This design was run with a modified .lib file in place of the original IHP SG13G2 PDK's. Gate delays, capacitances and power were changed (see the excerpt below), so these are not the results of the original IHP SG13G2. The PDK's .lef, .gds and wire RC files are unchanged.

===== src/rtl/forward_history_buffer.sv =====
// Keeps the last FORWARDED_CLOCK_CYCLES table writes and cuckoo shifts, and forwards the newest record matching
// each table's read address. Capture takes 1 cycle and lookup is combinational. There is no backpressure: clk_en freezes the history.
module forward_history_buffer #(
  parameter int DATA_WIDTH             = 4,
  parameter int KEY_WIDTH              = 2,
  parameter int NUMBER_OF_TABLES       = 3,
  parameter int FORWARDED_CLOCK_CYCLES = 2,
  parameter int MAX_HASH_ADR_WIDTH     = 2,
  parameter int HASH_TABLE_ADR_WIDTH [NUMBER_OF_TABLES] = '{2, 2, 2}
) (
  input  logic                                                   clk,
  input  logic                                                   reset,
  input  logic                                                   clk_en,
  input  logic                                                   flush_i,
  input  logic [NUMBER_OF_TABLES-1:0]                            wr_en_i,
  input  logic [NUMBER_OF_TABLES-1:0][MAX_HASH_ADR_WIDTH-1:0]    wr_adr_i,
  input  logic [NUMBER_OF_TABLES-1:0][KEY_WIDTH-1:0]             wr_key_i,
  input  logic [NUMBER_OF_TABLES-1:0][DATA_WIDTH-1:0]            wr_data_i,
  input  logic [NUMBER_OF_TABLES-1:0]                            wr_valid_i,
  input  logic [NUMBER_OF_TABLES-2:0]                            shift_en_i,
  input  logic [NUMBER_OF_TABLES-2:0][MAX_HASH_ADR_WIDTH-1:0]    shift_adr_i,
  input  logic [NUMBER_OF_TABLES-1:0][MAX_HASH_ADR_WIDTH-1:0]    query_adr_i,
  output logic [NUMBER_OF_TABLES-1:0][MAX_HASH_ADR_WIDTH-1:0]    forward_hash_adr_o,
  output logic [NUMBER_OF_TABLES-1:0][KEY_WIDTH-1:0]             forward_key_o,
  output logic [NUMBER_OF_TABLES-1:0][DATA_WIDTH-1:0]            forward_data_o,
  output logic [NUMBER_OF_TABLES-1:0]                            forward_valid_o,
  output logic [NUMBER_OF_TABLES-1:0]                            forward_updated_mem_o,
  output logic [NUMBER_OF_TABLES-2:0][MAX_HASH_ADR_WIDTH-1:0]    forward_shift_hash_adr_o,
  output logic [NUMBER_OF_TABLES-2:0]                            forward_shift_valid_o
);
  localparam int T  = NUMBER_OF_TABLES;
  localparam int D  = FORWARDED_CLOCK_CYCLES;
  localparam int AW = MAX_HASH_ADR_WIDTH;

  typedef struct packed {
    logic                  tag;
    logic [AW-1:0]         adr;
    logic [KEY_WIDTH-1:0]  key;
    logic [DATA_WIDTH-1:0] data;
    logic                  valid;
  } wr_rec_t;

  typedef struct packed {
    logic          tag;
    logic [AW-1:0] adr;
  } sh_rec_t;

  wr_rec_t wr_hist [T][D];
  sh_rec_t sh_hist [T-1][D];

  // Only the low bits a table actually decodes take part in the match.
  function automatic logic [AW-1:0] adr_mask(input int w);
    return {AW{1'b1}} >> (AW - w);
  endfunction

  always_ff @(posedge clk) begin
    if (reset || flush_i) begin
      for (int t = 0; t < T; t++)
        for (int k = 0; k < D; k++) wr_hist[t][k] <= '0;
      for (int t = 0; t < T-1; t++)
        for (int k = 0; k < D; k++) sh_hist[t][k] <= '0;
    end else if (clk_en) begin
      for (int t = 0; t < T; t++) begin
        for (int k = D-1; k > 0; k--) wr_hist[t][k] <= wr_hist[t][k-1];
        wr_hist[t][0] <= {wr_en_i[t], wr_adr_i[t], wr_key_i[t], wr_data_i[t], wr_valid_i[t]};
      end
      for (int t = 0; t < T-1; t++) begin
        for (int k = D-1; k > 0; k--) sh_hist[t][k] <= sh_hist[t][k-1];
        sh_hist[t][0] <= {shift_en_i[t], shift_adr_i[t]};
      end
    end
  end

  // Scanning oldest to newest lets the lowest-index (newest) match overwrite older ones.
  always_comb begin
    forward_hash_adr_o       = '0;
    forward_key_o            = '0;
    forward_data_o           = '0;
    forward_valid_o          = '0;
    forward_updated_mem_o    = '0;
    forward_shift_hash_adr_o = '0;
    forward_shift_valid_o    = '0;
    for (int t = 0; t < T; t++) begin
      for (int k = D-1; k >= 0; k--) begin
        if (wr_hist[t][k].tag &&
            ((wr_hist[t][k].adr ^ query_adr_i[t]) & adr_mask(HASH_TABLE_ADR_WIDTH[t])) == '0) begin
          forward_updated_mem_o[t] = 1'b1;
          forward_hash_adr_o[t]    = wr_hist[t][k].adr;
          forward_key_o[t]         = wr_hist[t][k].key;
          forward_data_o[t]        = wr_hist[t][k].data;
          forward_valid_o[t]       = wr_hist[t][k].valid;
        end
      end
    end
    for (int t = 0; t < T-1; t++) begin
      for (int k = D-1; k >= 0; k--) begin
        if (sh_hist[t][k].tag &&
            ((sh_hist[t][k].adr ^ query_adr_i[t]) & adr_mask(HASH_TABLE_ADR_WIDTH[t])) == '0) begin
          forward_shift_valid_o[t]    = 1'b1;
          forward_shift_hash_adr_o[t] = sh_hist[t][k].adr;
        end
      end
    end
  end

endmodule


===== config.mk =====
export PLATFORM = ihp-sg13g2
export DESIGN_NAME = forward_history_buffer
export DESIGN_NICKNAME = d
export VERILOG_FILES = /design/src/rtl/forward_history_buffer.sv
export SDC_FILE = /design/constraint.sdc
export NUM_CORES = 1
export LEC_CHECK = 0
export BUFFER_PORTS_ARGS = -buffer_cell sg13g2_buf_2
export CORE_MARGIN = 20
export CORE_UTILIZATION = 62
export CTS_BUF_LIST = sg13g2_buf_8
export CTS_CLUSTER_DIAMETER = 40
export DETAILED_ROUTE_END_ITERATION = 8
export GPL_TIMING_DRIVEN = 0
export LIB_FILES = /design/modified/sg13g2_stdcell_typ_1p20V_25C.lib
export PLACE_DENSITY_LB_ADDON = 0.05
export SYNTH_ARGS = -nofsm -noshare
export SYNTH_HDL_FRONTEND = slang
export SYNTH_SLANG_ARGS = --single-unit

===== constraint.sdc =====
create_clock -name clk -period 3 [get_ports clk]
set_input_delay 0.75 -clock clk [delete_from_list [all_inputs] [get_ports clk]]
set_output_delay 0.75 -clock clk [all_outputs]
set_load 0.02 [all_outputs]

===== ihp-sg13g2_excerpts/config.mk =====
# Some lines of ihp-sg13g2/config.mk
# A value set with ?= is a default, which the design's own settings replace.
export DONT_USE_CELLS += \
sg13g2_lgcp_1 \
sg13g2_sighold \
sg13g2_slgcp_1 \
sg13g2_dfrbp_2
export IO_PLACER_V ?= Metal2
export IO_PLACER_H ?= Metal3
export CORE_MARGIN ?= 17.5
export PLACE_DENSITY ?= 0.65
export MIN_ROUTING_LAYER    ?= Metal2
export MAX_ROUTING_LAYER    ?= Metal5

===== ihp-sg13g2_excerpts/tech.lef =====
# Some lines of ihp-sg13g2/lef/sg13g2_tech.lef
LAYER Metal2
  TYPE ROUTING ;
  DIRECTION VERTICAL ;
  PITCH 0.48 ;
  WIDTH 0.20 ;
END Metal2
LAYER Metal3
  TYPE ROUTING ;
  DIRECTION HORIZONTAL ;
  PITCH 0.42 ;
  WIDTH 0.20 ;
END Metal3
LAYER Metal4
  TYPE ROUTING ;
  DIRECTION VERTICAL ;
  PITCH 0.48 ;
  WIDTH 0.20 ;
END Metal4
LAYER Metal5
  TYPE ROUTING ;
  DIRECTION HORIZONTAL ;
  PITCH 0.42 ;
  WIDTH 0.20 ;
END Metal5
# Some lines of ihp-sg13g2/lef/sg13g2_stdcell.lef
SITE CoreSite
  CLASS CORE ;
  SIZE 0.48 BY 3.78 ;
END CoreSite

===== ihp-sg13g2_excerpts/setRC.tcl =====
# Some lines of ihp-sg13g2/setRC.tcl
# kohm/um and pF/um, for estimates until the routed wires are extracted.
set_layer_rc -layer Metal2 -resistance 2.53519E-03 -capacitance 1.69121E-04
set_layer_rc -layer Metal3 -resistance 1.54329E-03 -capacitance 1.82832E-04
set_layer_rc -layer Metal4 -resistance 6.31424E-04 -capacitance 1.66454E-04
set_layer_rc -layer Metal5 -resistance 6.84051E-04 -capacitance 8.57431E-05
set_wire_rc -signal -resistance 2.07259E-03 -capacitance 1.73072E-04
set_wire_rc -clock -resistance 2.48603E-03 -capacitance 1.44812E-04

===== ihp-sg13g2_excerpts/modified/cells.lib =====
/* modified .lib (not the original values) */
/* An excerpt, not the whole library; the values are the modified ones that the flow read. It holds,
   for a selection of cell families, the type with the most total area after synthesis. It also
   covers part of the worst setup path after synthesis. Some of that path's arcs have their delay
   table, with only the index points near the path's slews and loads. Of an arc's conditions, only
   those that set its delay on the path are kept. Further tables are examples, with their first few
   index points only. Everything else is left out. */
/* /design/modified/sg13g2_stdcell_typ_1p20V_25C.lib (modified) */
library (sg13g2_stdcell_typ_1p20V_25C) {
  delay_model : table_lookup;
  capacitive_load_unit (1,pf);
  leakage_power_unit : "1pW";
  time_unit : "1ns";
  voltage_unit : "1V";
  nom_voltage : 1.2;
  power_lut_template (POWER_7x7ds1) {
    variable_1 : input_transition_time;
    variable_2 : total_output_net_capacitance;
  }
  lu_table_template (TIMING_DELAY_7x7ds1) {
    variable_1 : input_net_transition;
    variable_2 : total_output_net_capacitance;
  }
  power_lut_template (passive_POWER_7x1ds1) {
    variable_1 : input_transition_time;
  }
  cell (sg13g2_a21o_1) {
    area : 12.7008;
    cell_leakage_power : 197.87;
    pin (X) {
      direction : "output";
      function : "((A1*A2)+B1)";
      max_capacitance : 0.3;
      timing () {
        related_pin : "A1";
        timing_sense : positive_unate;
        timing_type : combinational;
        cell_rise (TIMING_DELAY_7x7ds1) {
          index_1 ("0.0186, 0.0966, 0.174");
          index_2 ("0.001, 0.0234");
          values ( \
            "0.0823841, 0.154489", \
            "0.118976, 0.191208", \
            "0.144908, 0.218286" \
          );
        }
      }
    }
    pin (A1) {
      direction : "input";
      capacitance : 0.00236429;
    }
    pin (A2) {
      direction : "input";
      capacitance : 0.00244239;
    }
    pin (B1) {
      direction : "input";
      capacitance : 0.00228952;
    }
  }
  cell (sg13g2_buf_8) {
    area : 23.5872;
    cell_leakage_power : 858.936;
    pin (X) {
      direction : "output";
      function : "A";
      max_capacitance : 2.4;
      timing () {
        related_pin : "A";
        timing_sense : positive_unate;
        timing_type : combinational;
        cell_fall (TIMING_DELAY_7x7ds1) {
          index_1 ("0.0186, 0.0966");
          index_2 ("0.001, 0.1872");
          values ( \
            "0.0794314, 0.162016", \
            "0.126249, 0.210358" \
          );
        }
      }
    }
    pin (A) {
      direction : "input";
      capacitance : 0.0071096;
    }
  }
  cell (sg13g2_dfrbpq_1) {
    area : 48.9888;
    cell_leakage_power : 321.625;
    pin (Q) {
      direction : "output";
      function : "IQ";
      max_capacitance : 0.3;
      timing () {
        related_pin : "CLK";
        timing_sense : non_unate;
        timing_type : rising_edge;
        cell_rise (TIMING_DELAY_7x7ds1) {
          index_1 ("0.0186, 0.0966");
          index_2 ("0.001, 0.0234, 0.039");
          values ( \
            "0.12036, 0.170598, 0.203951", \
            "0.14929, 0.199971, 0.233413" \
          );
        }
      }
    }
    pin (CLK) {
      direction : "input";
      capacitance : 0.0026312;
      internal_power () {
        rise_power (passive_POWER_7x1ds1) {
          index_1 ("0.0186, 0.0966");
          values ( \
            "0.00729089, 0.00703593" \
          );
        }
      }
    }
    pin (D) {
      direction : "input";
      capacitance : 0.00134864;
    }
    pin (RESET_B) {
      direction : "input";
      capacitance : 0.00483233;
    }
    ff (IQ,IQN) {
      clear : "RESET_B'";
      clocked_on : "CLK";
      next_state : "D";
    }
  }
  cell (sg13g2_inv_1) {
    area : 5.4432;
    cell_leakage_power : 42.2121;
    pin (Y) {
      direction : "output";
      function : "!(A)";
      max_capacitance : 0.3;
      timing () {
        related_pin : "A";
        timing_sense : negative_unate;
        timing_type : combinational;
        cell_rise (TIMING_DELAY_7x7ds1) {
          index_1 ("0.0186, 0.0966");
          index_2 ("0.001, 0.0234, 0.039");
          values ( \
            "0.0154235, 0.0636727, 0.0961028", \
            "0.0298751, 0.0955342, 0.129256" \
          );
        }
      }
    }
    pin (A) {
      direction : "input";
      capacitance : 0.00206456;
    }
  }
  cell (sg13g2_mux2_1) {
    area : 18.144;
    cell_leakage_power : 172.437;
    pin (X) {
      direction : "output";
      function : "(!S*A0)+(S*A1)";
      max_capacitance : 0.3;
      timing () {
        related_pin : "A0";
        timing_sense : positive_unate;
        timing_type : combinational;
        cell_rise (TIMING_DELAY_7x7ds1) {
          index_1 ("0.0186, 0.0966, 0.174");
          index_2 ("0.001, 0.0234, 0.039");
          values ( \
            "0.0637652, 0.120764, 0.156591", \
            "0.0924288, 0.149696, 0.185601", \
            "0.111934, 0.169922, 0.205943" \
          );
        }
      }
    }
    pin (A0) {
      direction : "input";
      capacitance : 0.00197419;
    }
    pin (A1) {
      direction : "input";
      capacitance : 0.00204807;
    }
    pin (S) {
      direction : "input";
      capacitance : 0.00358572;
    }
  }
  cell (sg13g2_nand2_1) {
    area : 7.2576;
    cell_leakage_power : 91.8075;
    pin (Y) {
      direction : "output";
      function : "!(A*B)";
      max_capacitance : 0.3;
      internal_power () {
        related_pin : "B";
        rise_power (POWER_7x7ds1) {
          index_1 ("0.0186, 0.0966");
          index_2 ("0.001, 0.0234");
          values ( \
            "0.00199488, 0.00214576", \
            "0.00183887, 0.00200654" \
          );
        }
      }
    }
    pin (A) {
      direction : "input";
      capacitance : 0.00210673;
    }
    pin (B) {
      direction : "input";
      capacitance : 0.00217403;
    }
  }
  cell (sg13g2_nand2b_1) {
    area : 9.072;
    pin (Y) {
      direction : "output";
      function : "!(!A_N*B)";
      max_capacitance : 0.3;
      timing () {
        related_pin : "A_N";
        timing_sense : positive_unate;
        timing_type : combinational;
        cell_fall (TIMING_DELAY_7x7ds1) {
          index_1 ("0.0186, 0.0966, 0.174");
          index_2 ("0.001, 0.0234");
          values ( \
            "0.0626503, 0.158686", \
            "0.0948581, 0.191487", \
            "0.11484, 0.211766" \
          );
        }
      }
    }
    pin (A_N) {
      direction : "input";
      capacitance : 0.00163679;
    }
    pin (B) {
      direction : "input";
      capacitance : 0.00220852;
    }
  }
  cell (sg13g2_nor4_2) {
    area : 21.7728;
    cell_leakage_power : 241.437;
    pin (Y) {
      direction : "output";
      function : "!(A+B+C+D)";
      max_capacitance : 0.6;
      timing () {
        related_pin : "A";
        timing_sense : negative_unate;
        timing_type : combinational;
        cell_rise (TIMING_DELAY_7x7ds1) {
          index_1 ("0.0186, 0.0966, 0.174");
          index_2 ("0.001, 0.0468, 0.078");
          values ( \
            "0.132333, 0.459476, 0.678888", \
            "0.162625, 0.490423, 0.710623", \
            "0.182444, 0.513668, 0.734118" \
          );
        }
      }
    }
    pin (A) {
      direction : "input";
      capacitance : 0.00575888;
    }
    pin (B) {
      direction : "input";
      capacitance : 0.00571716;
    }
    pin (C) {
      direction : "input";
      capacitance : 0.00567206;
    }
    pin (D) {
      direction : "input";
      capacitance : 0.00553397;
    }
  }
  cell (sg13g2_o21ai_1) {
    area : 9.072;
    cell_leakage_power : 145.636;
    pin (Y) {
      direction : "output";
      function : "!((A1+A2)*B1)";
      max_capacitance : 0.3;
      timing () {
        related_pin : "A1";
        timing_sense : negative_unate;
        timing_type : combinational;
        cell_rise (TIMING_DELAY_7x7ds1) {
          index_1 ("0.0186, 0.0966");
          index_2 ("0.001, 0.0234");
          values ( \
            "0.062831, 0.210209", \
            "0.0896274, 0.24067" \
          );
        }
      }
      internal_power () {
        related_pin : "B1";
        rise_power (POWER_7x7ds1) {
          index_1 ("0.0186, 0.0966");
          index_2 ("0.001, 0.0234");
          values ( \
            "0.00208863, 0.002722", \
            "0.00189948, 0.00243091" \
          );
        }
      }
    }
    pin (A1) {
      direction : "input";
      capacitance : 0.00313554;
    }
    pin (A2) {
      direction : "input";
      capacitance : 0.00310676;
    }
    pin (B1) {
      direction : "input";
      capacitance : 0.00298496;
    }
  }
  cell (sg13g2_or2_2) {
    area : 10.8864;
    cell_leakage_power : 112.64;
    pin (X) {
      direction : "output";
      function : "(A+B)";
      max_capacitance : 0.6;
      timing () {
        related_pin : "A";
        timing_sense : positive_unate;
        timing_type : combinational;
        cell_rise (TIMING_DELAY_7x7ds1) {
          index_1 ("0.0186, 0.0966");
          index_2 ("0.001, 0.0468, 0.078");
          values ( \
            "0.0466042, 0.0967309, 0.127289", \
            "0.0756854, 0.12635, 0.156896" \
          );
        }
      }
    }
    pin (A) {
      direction : "input";
      capacitance : 0.00186663;
    }
    pin (B) {
      direction : "input";
      capacitance : 0.00173556;
    }
  }
  cell (sg13g2_tiehi) {
    area : 7.2576;
    cell_leakage_power : 69.0987;
    pin (L_HI) {
      direction : "output";
      function : "1";
    }
  }
  cell (sg13g2_xnor2_1) {
    area : 14.5152;
    cell_leakage_power : 177.238;
    pin (Y) {
      direction : "output";
      function : "!(A^B)";
      max_capacitance : 0.3;
    }
    pin (A) {
      direction : "input";
      capacitance : 0.00500339;
    }
    pin (B) {
      direction : "input";
      capacitance : 0.0045286;
    }
  }
  cell (sg13g2_xor2_1) {
    area : 14.5152;
    pin (X) {
      direction : "output";
      function : "(A^B)";
      max_capacitance : 0.3;
      timing () {
        related_pin : "A";
        timing_sense : positive_unate;
        timing_type : combinational;
        when : "!B";
        cell_fall (TIMING_DELAY_7x7ds1) {
          index_1 ("0.0186, 0.0966, 0.174");
          index_2 ("0.001, 0.0234, 0.039");
          values ( \
            "0.0710021, 0.120844, 0.149529", \
            "0.0944314, 0.145094, 0.173922", \
            "0.110179, 0.162245, 0.191272" \
          );
        }
      }
    }
    pin (A) {
      direction : "input";
      capacitance : 0.00511329;
    }
    pin (B) {
      direction : "input";
      capacitance : 0.00457069;
    }
  }
}

# results with the modified .lib
After elaboration in Yosys (flattened, before gate mapping)
Memory sizes are Yosys's and may differ from the RTL's.
Index checks and enable logic that the tools add are counted.
{"block": "op_classes", "n_addsub": 0, "mul": 0, "n_div": 0, "order_cmp": 0, "eq_ne": 0, "shifts": 0, "mux": 53, "bitwise_logic": 20, "n_reduce_logical": 21}
{"cell": "2-to-1 mux 10 bit", "count": 6}
{"cell": "2-to-1 mux 2 bit", "count": 16}
{"cell": "2-to-1 mux 4 bit", "count": 6}
{"cell": "2-to-1 mux 1 bit", "count": 21}
{"cell": "logical NOT 2 bit", "count": 10}
{"cell": "XOR 2 bit", "count": 10}
{"cell": "2-to-1 mux 3 bit", "count": 4}
{"cell": "logical AND 1 bit", "count": 10}
{"cell": "OR 1 bit", "count": 10}
{"cell": "logical OR 1 bit", "count": 1}
{"block": "word_totals", "ff_bits": 0, "latch_bits": 0, "mem_bits_rw": 72, "rom_bits": 0, "output_inout_bits": 36, "memories": 2}
{"memory": "wr_hist", "depth": 3, "width": 20, "rd": 3, "rd_clocked_by_memory_dff": 0, "write_ports": 3, "line_no": "48", "rtl": "wr_rec_t wr_hist [T][D];"}
{"memory": "sh_hist", "depth": 2, "width": 6, "rd": 2, "rd_clocked_by_memory_dff": 0, "write_ports": 2, "line_no": "49", "rtl": "sh_rec_t sh_hist [T-1][D];"}

Depth between registers and ports, before layout
An unclocked memory read counts as a cell.
{"block": "depth", "depth_word": 6, "depth_mapped": 5, "depth_no_buf": 3}

Least setup slack after synthesis
Ideal clock, no wire load.
{"block": "synth_timing", "path_kind": "input port to output port", "start": "input port query_adr_i[0] (netlist name)", "end": "output port forward_updated_mem_o[0]", "t_arrival_ps": 1311, "slack_ps": 939, "cell_stages": 5, "path_buffers": 2, "cell_sequence": "buf_8 > xor2_1 > buf_8 > nand2b_1 > o21ai_1"}
{"block": "synth_via", "elab_chain_cells": 5}
{"element": "start: declaration", "line_no": "22", "rtl": "input logic [NUMBER_OF_TABLES-1:0][MAX_HASH_ADR_WIDTH-1:0] query_adr_i,"}
{"element": "XOR 2 bit", "line_no": "86", "rtl": "((wr_hist[t][k].adr ^ query_adr_i[t]) & adr_mask(HASH_TABLE_ADR_WIDTH[t])) == '0) begin"}
{"element": "logical NOT 2 bit", "line_no": "86"}
{"element": "logical AND 1 bit", "line_no": "85", "rtl": "if (wr_hist[t][k].tag &&"}
{"element": "2-to-1 mux 1 bit", "line_no": "85"}
{"element": "2-to-1 mux 1 bit (*)", "line_no": "85"}
{"element": "end: declaration", "line_no": "27", "rtl": "output logic [NUMBER_OF_TABLES-1:0] forward_updated_mem_o,"}
Every way passes the cells marked *; elsewhere a longest branch is shown, timed or not.

The excerpt's cells in the synthesized netlist
{"cell_type": "dfrbpq_1", "count": 72, "area_um2": 3527.2}
{"cell_type": "o21ai_1", "count": 75, "area_um2": 680.4}
{"cell_type": "nand2_1", "count": 83, "area_um2": 602.4}
{"cell_type": "inv_1", "count": 103, "area_um2": 560.6}
{"cell_type": "mux2_1", "count": 26, "area_um2": 471.7}
{"cell_type": "buf_8", "count": 15, "area_um2": 353.8}
{"cell_type": "nor4_2", "count": 14, "area_um2": 304.8}
{"cell_type": "xnor2_1", "count": 10, "area_um2": 145.2}
{"cell_type": "xor2_1", "count": 6, "area_um2": 87.1}
{"cell_type": "a21o_1", "count": 4, "area_um2": 50.8}
{"cell_type": "nand2b_1", "count": 3, "area_um2": 27.2}
{"cell_type": "or2_2", "count": 2, "area_um2": 21.8}
{"cell_type": "tiehi", "count": 1, "area_um2": 7.3}
{"cell_type": "types not in the excerpt (12)", "count": 56, "area_um2": 642.3}
{"cell_type": "total", "count": 470, "area_um2": 7482.6}

Cell delays on the worst setup path before layout
Ideal clock, no wire load.
{"block": "synth_path_start", "path_kind": "input port to output port", "input_arrival_ns": 0.7500}
{"cell_type": "buf_8", "arc": "A -> X", "edges": "fall -> fall", "input_transition_ns": 0.0000, "output_load_pF": 0.0267, "cell_delay_ns": 0.0796, "t_out_ns": 0.8296}
{"cell_type": "xor2_1", "arc": "A -> X", "edges": "fall -> fall", "input_transition_ns": 0.0314, "output_load_pF": 0.0070, "cell_delay_ns": 0.0882, "t_out_ns": 0.9178}
{"cell_type": "buf_8", "arc": "A -> X", "edges": "fall -> fall", "input_transition_ns": 0.0513, "output_load_pF": 0.0442, "cell_delay_ns": 0.1184, "t_out_ns": 1.0362}
{"cell_type": "nand2b_1", "arc": "A_N -> Y", "edges": "fall -> fall", "input_transition_ns": 0.0415, "output_load_pF": 0.0030, "cell_delay_ns": 0.0809, "t_out_ns": 1.1171}
{"cell_type": "o21ai_1", "arc": "A1 -> Y", "edges": "fall -> rise", "input_transition_ns": 0.0342, "output_load_pF": 0.0200, "cell_delay_ns": 0.1938, "t_out_ns": 1.3109}
{"block": "synth_path_end", "t_arrival_ns": 1.3109, "t_required_ns": 2.2500, "slack_ns": 0.9391}

# results with the modified .lib
==> impl_metrics.tcl <==
set metrics [dict create \
    nNetsFinal 712 \
    power_frac_clock 0.373 \
    cp-startpoint "query_adr_i[0]" \
    dp.cells 647 \
    grt_setup_unrepaired "no" \
    path_delay_family "buffers and inverters" \
    critPathCapture "forward_hash_adr_o[1]" \
    wirelength_um 14700 \
    setup-tns-final_ns 0 \
    row_count 28 \
    period_share 0.884 \
    cp_cell_sequence "buf_8 -> buf_1 -> xor2_1 -> buf_8 -> buf_1 -> nor3_1 -> mux2_1 -> buf_2" \
    cts_buffer_depth 2 \
    grt_max_degree 17 \
    cts_root_buffer "buf_8" \
    p_leak_nw 215 \
    cts.sinks 72 \
    crit_arrival_ns 1.90 \
    clock_latency_ns 0.27 \
    setup_ws_ns 0.347 \
    hold_class "reg -> reg" \
    coreArea_sq_um 11600 \
    drv_fanout 1 \
    avgSynthCellArea_sq_um 15.9 \
    cts_buffers 17 \
    fin_skew_ns 0.00331 \
    fmax_ghz 0.377 \
    antenna_found_initial 0 \
    critPathBufInv 5 \
    io_buffers 77 \
    finalHoldViolations 0 \
    syn_area_sq_um 7480 \
    fillers 493 \
    synth.area.top_cells "dfrbpq_1, o21ai_1, nand2_1, inv_1, mux2_1" \
    setup_violations 0 \
    slowest_delay_ns 0.26 \
    ys_ff_latch 72 \
    io_pins 82 \
    dp_slack_ns 0.342 \
    cp-end-kind "output pin" \
    n_tap_cell 0 \
    ctsResizeCount 0 \
    area_growth_pct 25.0 \
    final_common_cell "inv_1" \
    cts_setup_buffers 0 \
    drtIter0Drc 185 \
    power_frac_comb 0.075 \
    fp.dieArea_sq_um 22500 \
    ys_types 25 \
    p_sw_frac 0.201 \
    avgViaCountPerCell 5.19 \
    start_kind "input port" \
    finalPower_w 0.00159 \
    power.internal_w 0.00127 \
    die_h_um 150 \
    cts_tree "done" \
    gp_congestion 0.524 \
    drtAntennaViolNets 0 \
    layout_common_cells "inv_1, nand2_1, buf_2, o21ai_1" \
    synthCells 470 \
    dp_hpwl_um 11600 \
    p_sw_w 0.000320 \
    drive_above_1_share 0.208 \
    regToRegSetupSlack_ns 2.60 \
    start_util 0.646 \
    die-width_um 150 \
    fin_util 0.807 \
    grt_usage 0.0934 \
    reg2reg_to "wr_hist[0][8]$_SDFFCE_PN0P_" \
    outcome "finished, violations left" \
    peakVddDrop_mv 2.02 \
    cp.depth 8 \
    slew-limit-headroom 0.855 \
    route.detailed.drc 0 \
    fin_cells 672 \
    crit_fanout 8 \
    num_antenna_cells 0 \
    maxCapViolations 0 \
    synth_top_area_cell "dfrbpq_1" \
    pwr_density_cell_nw_per_um2 170 \
    drt-pass1-iter-count 4 \
    hold_buffers 0 \
    violations "max-fanout violations" \
    htree_num_levels 4 \
    cpMaxStageDelayCell "buf_1" \
    power_frac_seq 0.552 \
    worst_slew_pin_slew_ns 0.364 \
    ys_warn_count 2 \
    vias 3485 \
    worst-setup-path-type "in -> out" \
    regToRegStartpoint "wr_hist[0][18]$_SDFFCE_PN0P_" \
    fin_crit_ns 2.65 \
    worst_r2r_path_depth 2 \
    grt-ovfl-total 0 \
    wl_per_cell_um 21.9 \
    netlist.area_leader.share 0.471 \
    grt_pass1_wl_um 23100 \
    clk_pin_slew_ns 0.03 \
    first_global_vias 3531 \
    report.final.slew_viol_count 0 \
    seq_area_frac_synth 0.471 \
    required_ns 2.25 \
]
## worst min-delay path by stage
| stage | startpoint | endpoint | slack [ns] | cells after the start |
|---|---|---|---|---|
| after global placement | wr_hist[0][3]$_SDFFCE_PN0P_ | wr_hist[0][3]$_SDFFCE_PN0P_ | 0.21 | 2 |
| after CTS | wr_hist[0][1]$_SDFFCE_PN0P_ | wr_hist[0][1]$_SDFFCE_PN0P_ | 0.23 | 2 |
| after detailed placement | wr_hist[0][0]$_SDFFCE_PN0P_ | wr_hist[0][0]$_SDFFCE_PN0P_ | 0.22 | 2 |
| after floorplan | wr_hist[0][0]$_SDFFCE_PN0P_ | wr_hist[0][0]$_SDFFCE_PN0P_ | 0.21 | 2 |
| after global routing | wr_hist[0][1]$_SDFFCE_PN0P_ | wr_hist[0][1]$_SDFFCE_PN0P_ | 0.24 | 2 |
| final | wr_hist[0][1]$_SDFFCE_PN0P_ | wr_hist[0][1]$_SDFFCE_PN0P_ | 0.23 | 2 |
## cell families (layout without fill, tap and decap cells)
| kind of cell | after synthesis | count (layout) | share of synthesized area |
|---|---|---|---|
| other | 1 | 72 | 0.000970 |
| buffers and inverters | 132 | 263 | 0.152 |
| AOI/OAI and AO/OA | 84 | 84 | 0.104 |
| muxes | 26 | 26 | 0.0630 |
| xor gates and xnor gates | 16 | 16 | 0.0310 |
| DFF | 72 | 72 | 0.471 |
| and+or+nand+nor | 139 | 139 | 0.178 |
## cell usage after synthesis
cell type    n
nor4_1      10
buf_4       11
a21o_1       4
tiehi        1
nand2b_1     3
nand4_1      8
nor3_2       1
nand3_1     10
nor2_1       3
buf_8       15
xor2_1       6
buf_2        2
or2_1        2
or2_2        2
inv_1      103
mux2_1      26
o21ai_1     75
nand2_1     83
a21oi_1      5
nand3b_1     1
dfrbpq_1    72
xnor2_1     10
nor4_2      14
buf_16       1
nor3_1       2
## final cells by class
| cell class | instances | area, sq um | share of cell area |
|---|---|---|---|
| plain buffers | 29 | 577 | 0.0617 |
| multi-input cells | 265 | 2810 | 0.301 |
| repair buffers | 106 | 909 | 0.0972 |
| flip-flops and latches | 72 | 3530 | 0.377 |
| inverters | 103 | 561 | 0.0600 |
| tie cells | 72 | 523 | 0.0559 |
| clock inverters | 8 | 43.5 | 0.00466 |
| clock buffers | 17 | 401 | 0.0429 |
## metal layers
metal   track usage  wire length (um)  vias to the layer above  part of all wire
Metal3        0.131              6010                       67              0.41
Metal2        0.258              8310                     1534              0.56
Metal1            -                 -                     1884                 -
Metal4     0.000418               401                        0             0.027
Metal5            0                 0                        -                 0
## power by group through the flow
stage,sequential [W],combinational [W],clock (W)
after CTS,0.000880,0.000117,0.000607
after global placement,0.000889,0.000106,0
after global routing,0.000881,0.000131,0.000646
after floorplan,0.000886,0.0000767,0
final,0.000880,0.000119,0.000595
after detailed placement,0.000890,0.000116,0
## flip-flops by register name, summed over array words and instances (netlist names)
| register | count |
|---|---|
| sh_hist | 12 |
| wr_hist | 60 |
## worst min-delay path, stage by stage, from the launching register on
cell and delay [ns]:
dfrbpq_1 0.13, nand2_1 0.03, o21ai_1 0.04
## through the flow
step | area [sq um] | hold slack, ns
CTS | 9350 | 0.228
floorplan | 8000 | 0.207
global route | 9350 | 0.235
finish | 9350 | 0.227
detailed placement | 8910 | 0.220
global placement | 8700 | 0.214
(Power assumes the default switching activity.)
